`config.mk`:
```
export PLATFORM = ihp-sg13g2
export DESIGN_NAME = rr_index_arbiter
export DESIGN_NICKNAME = d
export VERILOG_FILES = /design/src/rtl/rr_index_arbiter.sv
export SDC_FILE = /design/constraint.sdc
export NUM_CORES = 1
export LEC_CHECK = 0
export BUFFER_PORTS_ARGS = -buffer_cell sg13g2_buf_4
export CORE_UTILIZATION = 41
export CTS_CLUSTER_SIZE = 6
export DETAILED_ROUTE_END_ITERATION = 16
export PLACE_DENSITY = 0.69
export SETUP_SLACK_MARGIN = 0.3
export SYNTH_ARGS = -nofsm -noshare
export SYNTH_HDL_FRONTEND = slang
export SYNTH_SLANG_ARGS = --single-unit
```
`constraint.sdc`:
```
create_clock -name clk -period 2.6 [get_ports clk]
set_input_delay 0.13 -clock clk [delete_from_list [all_inputs] [get_ports clk]]
set_output_delay 0.13 -clock clk [all_outputs]
set_load 0.01 [all_outputs]
```
`src/rtl/rr_index_arbiter.sv`:
```
// 64-way arbiter: reduces a request vector to one registered 6-bit index behind a valid/ready handshake.
// Define RR_ARB_ROUND_ROBIN_EN for a rotating priority pointer; otherwise the lowest set request always wins.
module rr_index_arbiter (
    input  logic        clk,
    input  logic        rst,
    input  logic [63:0] req,
    input  logic        out_ready,
    output logic        out_valid,
    output logic [5:0]  out_idx
);

    typedef enum logic {IDLE, HOLD} state_t;

    state_t     state;
    state_t     state_next;
    logic       valid_next;
    logic [5:0] idx_next;
    logic [5:0] base;
    logic [5:0] pick;
    logic       any_req;

    // Wrap-around search: first set bit at or above p, else the first set bit below p.
    function automatic logic [5:0] sel(input logic [5:0] p, input logic [63:0] r);
        logic [5:0] result;
        logic [5:0] k;
        logic       found;
        result = 6'd0;
        found  = 1'b0;
        for (int i = 0; i < 64; i++) begin
            k = p + 6'(i);
            if (!found && r[k]) begin
                result = k;
                found  = 1'b1;
            end
        end
        return result;
    endfunction

`ifdef RR_ARB_ROUND_ROBIN_EN
    logic [5:0] ptr;
    logic [5:0] ptr_next;

    // A back-to-back grant searches from just past the grant being accepted.
    assign base = (state == IDLE) ? ptr : out_idx + 6'd1;
`else
    assign base = 6'd0;
`endif

    assign any_req = |req;
    assign pick    = sel(base, req);

    always_comb begin
        state_next = state;
        valid_next = out_valid;
        idx_next   = out_idx;
`ifdef RR_ARB_ROUND_ROBIN_EN
        ptr_next   = ptr;
`endif
        case (state)
            IDLE: begin
                if (any_req) begin
                    idx_next   = pick;
                    valid_next = 1'b1;
                    state_next = HOLD;
                end
            end
            HOLD: begin
                if (out_ready) begin
`ifdef RR_ARB_ROUND_ROBIN_EN
                    ptr_next = out_idx + 6'd1;
`endif
                    if (any_req) begin
                        idx_next = pick;
                    end else begin
                        valid_next = 1'b0;
                        state_next = IDLE;
                    end
                end
            end
            default: begin
                state_next = IDLE;
                valid_next = 1'b0;
            end
        endcase
    end

    always_ff @(posedge clk) begin
        if (rst) begin
            state     <= IDLE;
            out_valid <= 1'b0;
            out_idx   <= 6'd0;
`ifdef RR_ARB_ROUND_ROBIN_EN
            ptr       <= 6'd0;
`endif
        end else begin
            state     <= state_next;
            out_valid <= valid_next;
            out_idx   <= idx_next;
`ifdef RR_ARB_ROUND_ROBIN_EN
            ptr       <= ptr_next;
`endif
        end
    end

endmodule

```
==> out/qor.yml, run 1 <==
status: "finished, final reports clean"
grt.metal4_usage_pct: 0.189
crit_fanout: 8
layout-drive-gt1-share_pct: 25.9
cts_sinks: 8
tightestPinTransition_ns: 0.408
ir_drop_mv: 0.442
drv_fanout: 0
antenna_found_initial: 0
min_from: "rst"
synth-seq-area-share_pct: 15.7
io_buffers: 73
io_pins: 74
reg2reg_from: "state"
relSlewSlack_pct: 83.7
startpoint: "req[13]"
drc: 0
maxCapViolCount: 0
grt_use_metal3_pct: 11.3
finalClockSkew_ns: 0.000900
cts_tree: "done"
rsz0062_at_grt: "no"
start_util_pct: 42.5
grt_pass1_wl_um: 11400
metal2_usage_pct: 20.7
nFillCells: 373
grt_max_degree: 9
cts_resized: 0
arrival_ns: 1.88
ys_warn_count: 1
final_cell_mix: "buf_4 (76), inv_1 (31), a21oi_1 (23), nor2_1 (21), o21ai_1 (20)"
worstSetupPathType: "in -> reg"
nets: 386
synthCells: 234
cts_setup_buffers: 0
final-max-slew-violation-count: 0
tapCellCount: 0
worstSetupEndpointType: "flop"
setup_viol: 0
required_ns: 2.62
hold_violations: 0
drtPass1Iterations: 4
hp-class: "in -> reg"
avgSynthCellArea_um2: 10.7
clk_latency_ns: 0.16
num_rows: 20
die_x_um: 113
area_growth_pct: 46.2
synthesis.area_um2: 2500
postCtsHoldBufs: 0
max_freq_mhz: 539
cts-root-buf: "buf_4"
ys_seq_elements: 8
hpwl_um: 6400
gp_congestion: 0.514
clockBufferDepth: 2
finalCriticalPeriod_ns: 1.85
die_area_um2: 12800
final_common_cell: "buf_4"
coreArea_um2: 5880
yosysUniqueCellTypes: 26
power.total_uw: 371
busiest_layer: "Metal2"
n_antenna_cell: 0
htree_levels: 1
start_kind: "input pin"
globalRoute.totalOverflow: 0
p_per_area_nw_per_um2: 102
ant_nets: 0
cts.clk_slew.worst_paths_ns: 0.03
drt-total-wl_um: 7070
grt_pass1_vias: 1922
track_usage_pct: 7.74
period_share_pct: 71.3
setup_tns_ns: 0
power.leakage_nw: 154
die_h_um: 113
post_drt_wl_per_cell_um: 22.3
numCtsBuffers: 3
vias_per_cell: 5.99
vias: 1898
drt_iter0_markers: 130
## cell usage after synthesis (all sizes together)
library cell,number,share of area [%]
a21o,4,2.0
a21oi,23,8.3
a221oi,11,6.4
a22oi,3,1.3
and2,8,2.9
and4,3,1.7
buf,1,0.29
dfrbpq,8,16
inv,31,6.7
nand2,10,3.0
nand2b,10,3.6
nand3,12,4.4
nand3b,2,1.0
nand4,8,3.5
nor2,21,6.1
nor2b,8,2.9
nor3,18,6.8
nor4,16,8.7
o21ai,20,7.3
or2,10,3.6
or3,2,1.0
or4,4,2.3
tiehi,1,0.29
## worst paths after layout
check | endpoint | cells past startpoint | slack [ns]
min reg2reg | out_idx[0] | 2 | 0.31
min | state | 2 | 0.13
max reg2reg | out_idx[0] | 4 | 1.66
max | out_idx[0] | 8 | 0.75
## routing by layer
layer	wire length (um)	vias up	share of wire, %
Metal5	0	-	0
Metal4	153	0	2.2
Metal3	3000	30	42
Metal2	3920	843	55
Metal1	-	1025	-
## through the flow
| stage | setup WS, ns | area, um^2 | std cells | util [%] | hold WS, ns |
|---|---|---|---|---|---|
| detailed placement | 0.632 | 3610 | 314 | 61.4 | 0.298 |
| floorplan | 0.966 | 2550 | 241 | - | 0.183 |
| CTS | 0.795 | 3650 | 317 | 62.2 | 0.131 |
| global placement | 0.701 | 3610 | 314 | 61.4 | 0.294 |
| finish | 0.745 | 3650 | 317 | 62.2 | 0.130 |
| global route | 0.584 | 3650 | 317 | 62.2 | 0.132 |
## power by group
group          internal [mW]  switching (mW)
Clock                 0.0421          0.0255
Sequential             0.173         0.00207
Combinational         0.0730          0.0554
## sequential cells by signal (all words and copies together) (netlist names)
signal     flops
state          1
out_valid      1
out_idx        6
## layout make-up
cell class | instances | area [um^2] | share of cell area [%]
Timing Repair Buffer | 74 | 1070 | 29.2
Clock buffer | 3 | 43.5 | 1.19
Inverter | 31 | 169 | 4.62
Sequential cell | 8 | 392 | 10.7
Multi-Input combinational cell | 193 | 1930 | 52.7
Tie cell | 8 | 58.1 | 1.59
## kinds of logic after synthesis
| logic type | after synthesis | share of synthesized area, % |
|---|---|---|
| compound gates | 61 | 25.3 |
| buf+inv | 32 | 7.04 |
| flops | 8 | 15.7 |
| other cells | 1 | 0.290 |
| simple gates | 132 | 51.7 |
## worst max-delay path: stages
cell	delay [ns]
buf_4	0.06
nor3_1	0.21
nand4_1	0.31
nor4_2	0.37
nand2_2	0.21
o21ai_1	0.33
nor4_1	0.12
a221oi_1	0.14
Power figures use the tool's default switching activity.
==> inputs of run 2 (changes only) <==
--- a/config.mk
+++ b/config.mk
@@ -9,7 +9,7 @@
 export CORE_UTILIZATION = 41
 export CTS_CLUSTER_SIZE = 6
 export DETAILED_ROUTE_END_ITERATION = 16
-export PLACE_DENSITY = 0.69
+export PLACE_DENSITY = 0.72
 export SETUP_SLACK_MARGIN = 0.3
 export SYNTH_ARGS = -nofsm -noshare
 export SYNTH_HDL_FRONTEND = slang
==> constraint.sdc (replaced) <==
create_clock -name clk -period 1.55 [get_ports clk]
set_input_delay 0.0775 -clock clk [delete_from_list [all_inputs] [get_ports clk]]
set_output_delay 0.0775 -clock clk [all_outputs]
set_load 0.01 [all_outputs]
==> out/qor.yml, run 2 (same netlist as run 1, synthesis figures left out) <==
cp_slowest_cell: "nor4_2"
power_report.internal_total_uw: 508  # +76%
cp_common_cell: "nor4_2"
setup_tns_ns: 0  # unchanged
htree_levels: 1  # unchanged
layout.cells.non_filler: 360  # +14%
cts_tree: "done"
n_antenna_cell: 0  # unchanged
maxCapViolCount: 0  # unchanged
cts.clk_slew.worst_paths_ns: 0.04  # about the same
postCtsHoldBufs: 0  # unchanged
setup_viol: 0  # unchanged
setup_ws_ns: 0.219  # -0.526 ns
hold_violations: 0  # unchanged
hp-class: "in -> reg"
finalClockSkew_ns: 0.00303  # +0.00213 ns
gp_congestion: 0.533  # +3.8%
drtPass1Iterations: 4  # unchanged
die_h_um: 113  # unchanged
slowest_delay_ns: 0.19  # -0.18 ns
io_buffers: 73  # unchanged
tapCellCount: 0  # unchanged
required_ns: 1.58  # -1.04 ns
clk_latency_ns: 0.16  # about the same
tightestPinTransition_ns: 0.333  # -0.0751 ns
highest_layer: "Metal4"
power.total_uw: 660  # +78%
nets: 429  # +11%
io_pins: 74  # unchanged
drc: 0  # unchanged
track_usage_pct: 8.17  # +0.43 points
holdWs_ns: 0.0739  # -0.0560 ns
pwr-share-seq_pct: 44.5  # -2.6 points
dr_wl_metal4_um: 490  # +220%
metal2_length_um: 4410  # +13%
p_clk_share_pct: 17.9  # -0.4 points
p_comb_share_pct: 37.7  # +3.1 points
final-max-slew-violation-count: 0  # unchanged
period_share_pct: 85.9
grt_pass1_vias: 1999  # +4.0%
max_freq_mhz: 751
netSwitchingPower_uw: 152  # +83%
clockBufferDepth: 2  # unchanged
pre_cts_ws_ns: -0.0192  # -0.651 ns
path_cells: "buf_4, nor4_2, nand4_1, buf_1, nor4_2, nand2_2, buf_8, o21ai_1, nor3_2, a221oi_1"
cts_sinks: 8  # unchanged
metal3_length_um: 3160  # +5.1%
layout-drive-gt1-share_pct: 28.1  # +2.2 points
drt-total-wl_um: 8060  # +14%
globalRoute.totalOverflow: 0  # unchanged
num_rows: 20  # unchanged
antenna_found_initial: 0  # unchanged
status: "finished, final reports clean"
drv_fanout: 0  # unchanged
ir_drop_mv: 1.21  # +170%
cts-root-buf: "buf_4"
ant_nets: 0  # unchanged
placedCellCount: 332  # +5.7%
die_area_um2: 12800  # unchanged
vias_per_cell: 5.78  # -3.5%
drt_iter0_markers: 103  # -21%
worstSetupPathType: "in -> reg"
p_sw_share_pct: 23.0  # +0.64 points
postLayoutCellArea_um2: 4260  # +17%
crit_fanout: 6  # -2
vias: 2081  # +9.6%
post_drt_wl_per_cell_um: 22.4  # +0.32%
coreArea_um2: 5880  # unchanged
final_util_pct: 72.4  # +10 points
start_kind: "input pin"
relSlewSlack_pct: 86.7  # +3.0 points
largest_register_ff_count: 6  # unchanged
place_area_um2: 3740  # +3.7%
final_common_cell: "buf_4"
power.leakage_nw: 133  # -14%
numCtsBuffers: 3  # unchanged
die_x_um: 113  # unchanged
crit_buf_inv: 3  # +2
final_cell_mix: "buf_4 (70), buf_1 (39), inv_1 (31), a21oi_1 (22)"
largest_registers: "out_idx: 6 flops, out_valid: 1 flops, state: 1 flops"
hpwl_um: 6440  # +0.74%
cp_top_family: "simple AND/OR/NAND/NOR gates"
regMostFlops: "out_idx"
p_per_area_nw_per_um2: 155  # +53%
arrival_ns: 1.36  # -0.52 ns
rsz0062_at_grt: "yes"
start_util_pct: 42.5  # unchanged
finalCriticalPeriod_ns: 1.33
grt_max_degree: 9  # unchanged
grt_pass1_wl_um: 12100  # +5.6%
worstSetupEndpointType: "flop"
area_growth_pct: 70.3
run 2: changes by cell type in the layout (fill, tap and decap cells not counted), moves of 6 or more:
cell / change
buf_1: +38
nor4_1: -6
nor4_2: +6
buf_4: -6
run 2: layout make-up:
| class | count | area [um^2] |
|---|---|---|
| tie cells | 8 | 58.1 |
| clock buffers | 3 | 43.5 |
| fillers | 300 | 1620 |
| multi-input cells | 193 | 2040 |
| repair buffers | 117 | 1560 |
| flip-flops and latches | 8 | 392 |
| inverters | 31 | 169 |
run 2: timing repair:
item,CTS,global route
endpoints found under the setup margin,7,8
pin swaps,13,21
setup buffers,7,18
resized for setup,13,18
hold endpoints to repair,0,0
run 2: final timing paths:
kind	from	endpoint	slack (ns)	depth (start not counted)
max	req[7]	out_idx[5]	0.22	10
min	rst	out_idx[1]	0.07	2
max reg2reg	state	out_idx[0]	0.68	5
min reg2reg	out_valid	out_valid	0.30	2
run 2: power groups by stage:
stage / Combinational [mW] / Clock, mW / Sequential, mW
after global placement: 0.216 / 0 / 0.296
final: 0.249 / 0.118 / 0.294
after detailed placement: 0.216 / 0 / 0.296
after floorplan: 0.0688 / 0 / 0.297
after global routing: 0.269 / 0.128 / 0.295
after CTS: 0.226 / 0.118 / 0.294
run 2: worst reg2reg max path, stage delays in order (launching register included):
cell	delay [ns]
dfrbpq_1	0.18
nand2b_1	0.11
o21ai_1	0.08
buf_1	0.10
nor4_2	0.17
a221oi_1	0.10
run 2: routing by layer:
| metal | vias up | track usage, % |
|---|---|---|
| Metal1 | 1109 | - |
| Metal2 | 907 | 21.4 |
| Metal3 | 65 | 11.7 |
| Metal4 | 0 | 0.908 |
| Metal5 | - | 0 |
==> inputs of run 3 (changes only) <==
--- a/config.mk
+++ b/config.mk
@@ -6,10 +6,13 @@
 export NUM_CORES = 1
 export LEC_CHECK = 0
 export BUFFER_PORTS_ARGS = -buffer_cell sg13g2_buf_4
-export CORE_UTILIZATION = 41
+export CELL_PAD_IN_SITES_DETAIL_PLACEMENT = 0
+export CELL_PAD_IN_SITES_GLOBAL_PLACEMENT = 2
+export CORE_MARGIN = 22
+export CORE_UTILIZATION = 24
 export CTS_CLUSTER_SIZE = 6
 export DETAILED_ROUTE_END_ITERATION = 16
-export PLACE_DENSITY = 0.72
+export PLACE_DENSITY_LB_ADDON = 0.1
 export SETUP_SLACK_MARGIN = 0.3
 export SYNTH_ARGS = -nofsm -noshare
 export SYNTH_HDL_FRONTEND = slang
==> out/qor.yml, run 3 (same netlist as run 1, synthesis figures left out) <==
gp_congestion: 0.527  # -1.3%
worstSetupEndpointType: "flop"
status: "finished, final reports clean"
finalCriticalPeriod_ns: 1.30  # -0.0264 ns
htree_levels: 1  # unchanged
drtPass1Iterations: 4  # unchanged
hp-class: "in -> reg"
grt_pass1_wl_um: 13600  # +13%
drv_fanout: 0  # unchanged
numCtsBuffers: 3  # unchanged
io_pins: 74  # unchanged
largest_registers: "out_idx: 6 flops, out_valid: 1 flops, state: 1 flops"
hold_depth: 2  # unchanged
track_usage_pct: 5.58  # -2.6 points
nFillCells: 672  # +120%
largest_register_ff_count: 6  # unchanged
p_per_area_nw_per_um2: 155  # -0.11%
drt-total-wl_um: 8760  # +8.6%
final-max-slew-violation-count: 0  # unchanged
clk_latency_ns: 0.16  # about the same
ir_drop_mv: 2.55  # +110%
power.total_uw: 657  # -0.41%
layout-drive-gt1-share_pct: 30.2  # +2.1 points
hpwl_um: 7720  # +20%
min_from: "rst"
cts-root-buf: "buf_4"
metal2_length_um: 4930  # +12%
grt_max_degree: 9  # unchanged
relSlewSlack_pct: 88.5  # +1.8 points
grt_pass1_vias: 2130  # +6.6%
r2r_end: "out_idx[3]"
drc: 0  # unchanged
coreArea_um2: 10000  # +70%
num_rows: 26  # +30%
arrival_ns: 1.33  # -0.03 ns
clockBufferDepth: 2  # unchanged
die_area_um2: 21300  # +67%
drt_iter0_markers: 99  # -3.9%
globalRoute.totalOverflow: 0  # unchanged
die_x_um: 146  # +29%
reg2reg_from: "state"
maxCapViolCount: 0  # unchanged
tightestPinTransition_ns: 0.288  # -0.0445 ns
crit_fanout: 4  # -2
final_common_cell: "buf_4"
tapCellCount: 0  # unchanged
vias: 2059  # -1.1%
endpoint: "out_idx[1]"
startpoint: "req[33]"
setup_ws_ns: 0.245  # +0.0264 ns
post_drt_wl_per_cell_um: 24.5  # +9.3%
cp_slowest_cell: "nor4_2"
max_freq_mhz: 767  # +2.0%
reg2regPathDepth: 5  # unchanged
io_buffers: 73  # unchanged
start_kind: "input pin"
antenna_found_initial: 0  # unchanged
nets: 427  # -0.47%
hold_violations: 0  # unchanged
rsz0062_at_grt: "yes"
slowest_delay_ns: 0.19  # about the same
cts_sinks: 8  # unchanged
power.leakage_nw: 380  # +190%
n_antenna_cell: 0  # unchanged
setup_viol: 0  # unchanged
finalClockSkew_ns: 0.00134  # -0.00169 ns
postCtsHoldBufs: 0  # unchanged
cp_common_cell: "nor4_2"
worstSetupPathType: "in -> reg"
final_cell_mix: "buf_4 (70), inv_1 (31), buf_1 (31), a21oi_1 (22)"
vias_per_cell: 5.75  # -0.50%
required_ns: 1.57  # about the same
cts_tree: "done"
pre_cts_ws_ns: -0.00445  # +0.0147 ns
path_cells: "buf_16, nor4_2, nand4_1, buf_2, nor4_2, nand2_2, buf_2, buf_8, nor3_2, nor4_2, a221oi_1"
regMostFlops: "out_idx"
layout.area.seq_um2: 392  # unchanged
cts.clk_slew.worst_paths_ns: 0.03  # about the same
multiInputGateArea_um2: 2040  # +0.27%
final_util_pct: 42.5  # -30 points
area_growth_pct: 69.8
start_util_pct: 25.0  # -18 points
die_h_um: 146  # +29%
period_share_pct: 84.2  # -1.7 points
rrSetupSlack_ns: 0.68  # about the same
ant_nets: 0  # unchanged
dr_wl_metal4_um: 107  # -78%
metal3_length_um: 3720  # +18%
[run 3: changes by cell type in the layout (fill, tap and decap cells not counted)]
cell      before  now
buf_1         39   31
buf_2          3   10
buf_8          4    3
nand2b_1       9   10
nand2b_2       1    0
nor2b_1        8    7
nor2b_2        0    1
nor3_1        13   12
nor3_2         5    6
[run 3: area by class of cell]
type | count | area share (%)
inverters | 31 | 3.97
multi-input cells | 193 | 48.1
clock buffers | 3 | 1.03
repair buffers | 115 | 36.3
tie cells | 8 | 1.37
flip-flops and latches | 8 | 9.23
[run 3: power breakdown]
group | switching [mW] | internal, mW
clock network | 0.0419 | 0.0706
registers | 0.00353 | 0.290
logic | 0.104 | 0.148
[run 3: worst min path at each step]
stage	endpoint	slack (ns)
floorplan	state	0.13
global placement	state	0.24
detailed placement	state	0.25
CTS	state	0.07
global route	state	0.08
finish	state	0.08
[run 3: what timing repair did]
| item | CTS | global route |
|---|---|---|
| pin swaps | 7 | 14 |
| setup buffers | 8 | 4 |
| endpoints found under the hold margin | 0 | 0 |
| endpoints found under the setup margin | 6 | 7 |
| gates resized for setup | 21 | 13 |
[run 3: critical path: cells and delay by family]
kind,cells,cell delay (ns)
buffers and inverters,4,0.36
and+or+nand+nor,6,0.77
AOI/OAI and AO/OA,1,0.12
[run 3: per-layer routing]
metal   vias to the layer above  share of wire, %  track usage [%]
Metal3                       24                42             8.44
Metal2                      930                56             14.6
Metal4                        0               1.2                0
Metal1                     1105                 -                -
Metal5                        -                 0                0
[run 3: per-stage QoR]
step                setup TNS (ns)  instance area, um^2  instances  hold WS (ns)
CTS                              0                 4110        354        0.0724
floorplan                        0                 2550        241         0.130
finish                           0                 4250        358        0.0766
detailed placement        -0.00445                 3830        343         0.246
global placement                 0                 3830        343         0.244
global route                     0                 4250        358        0.0803
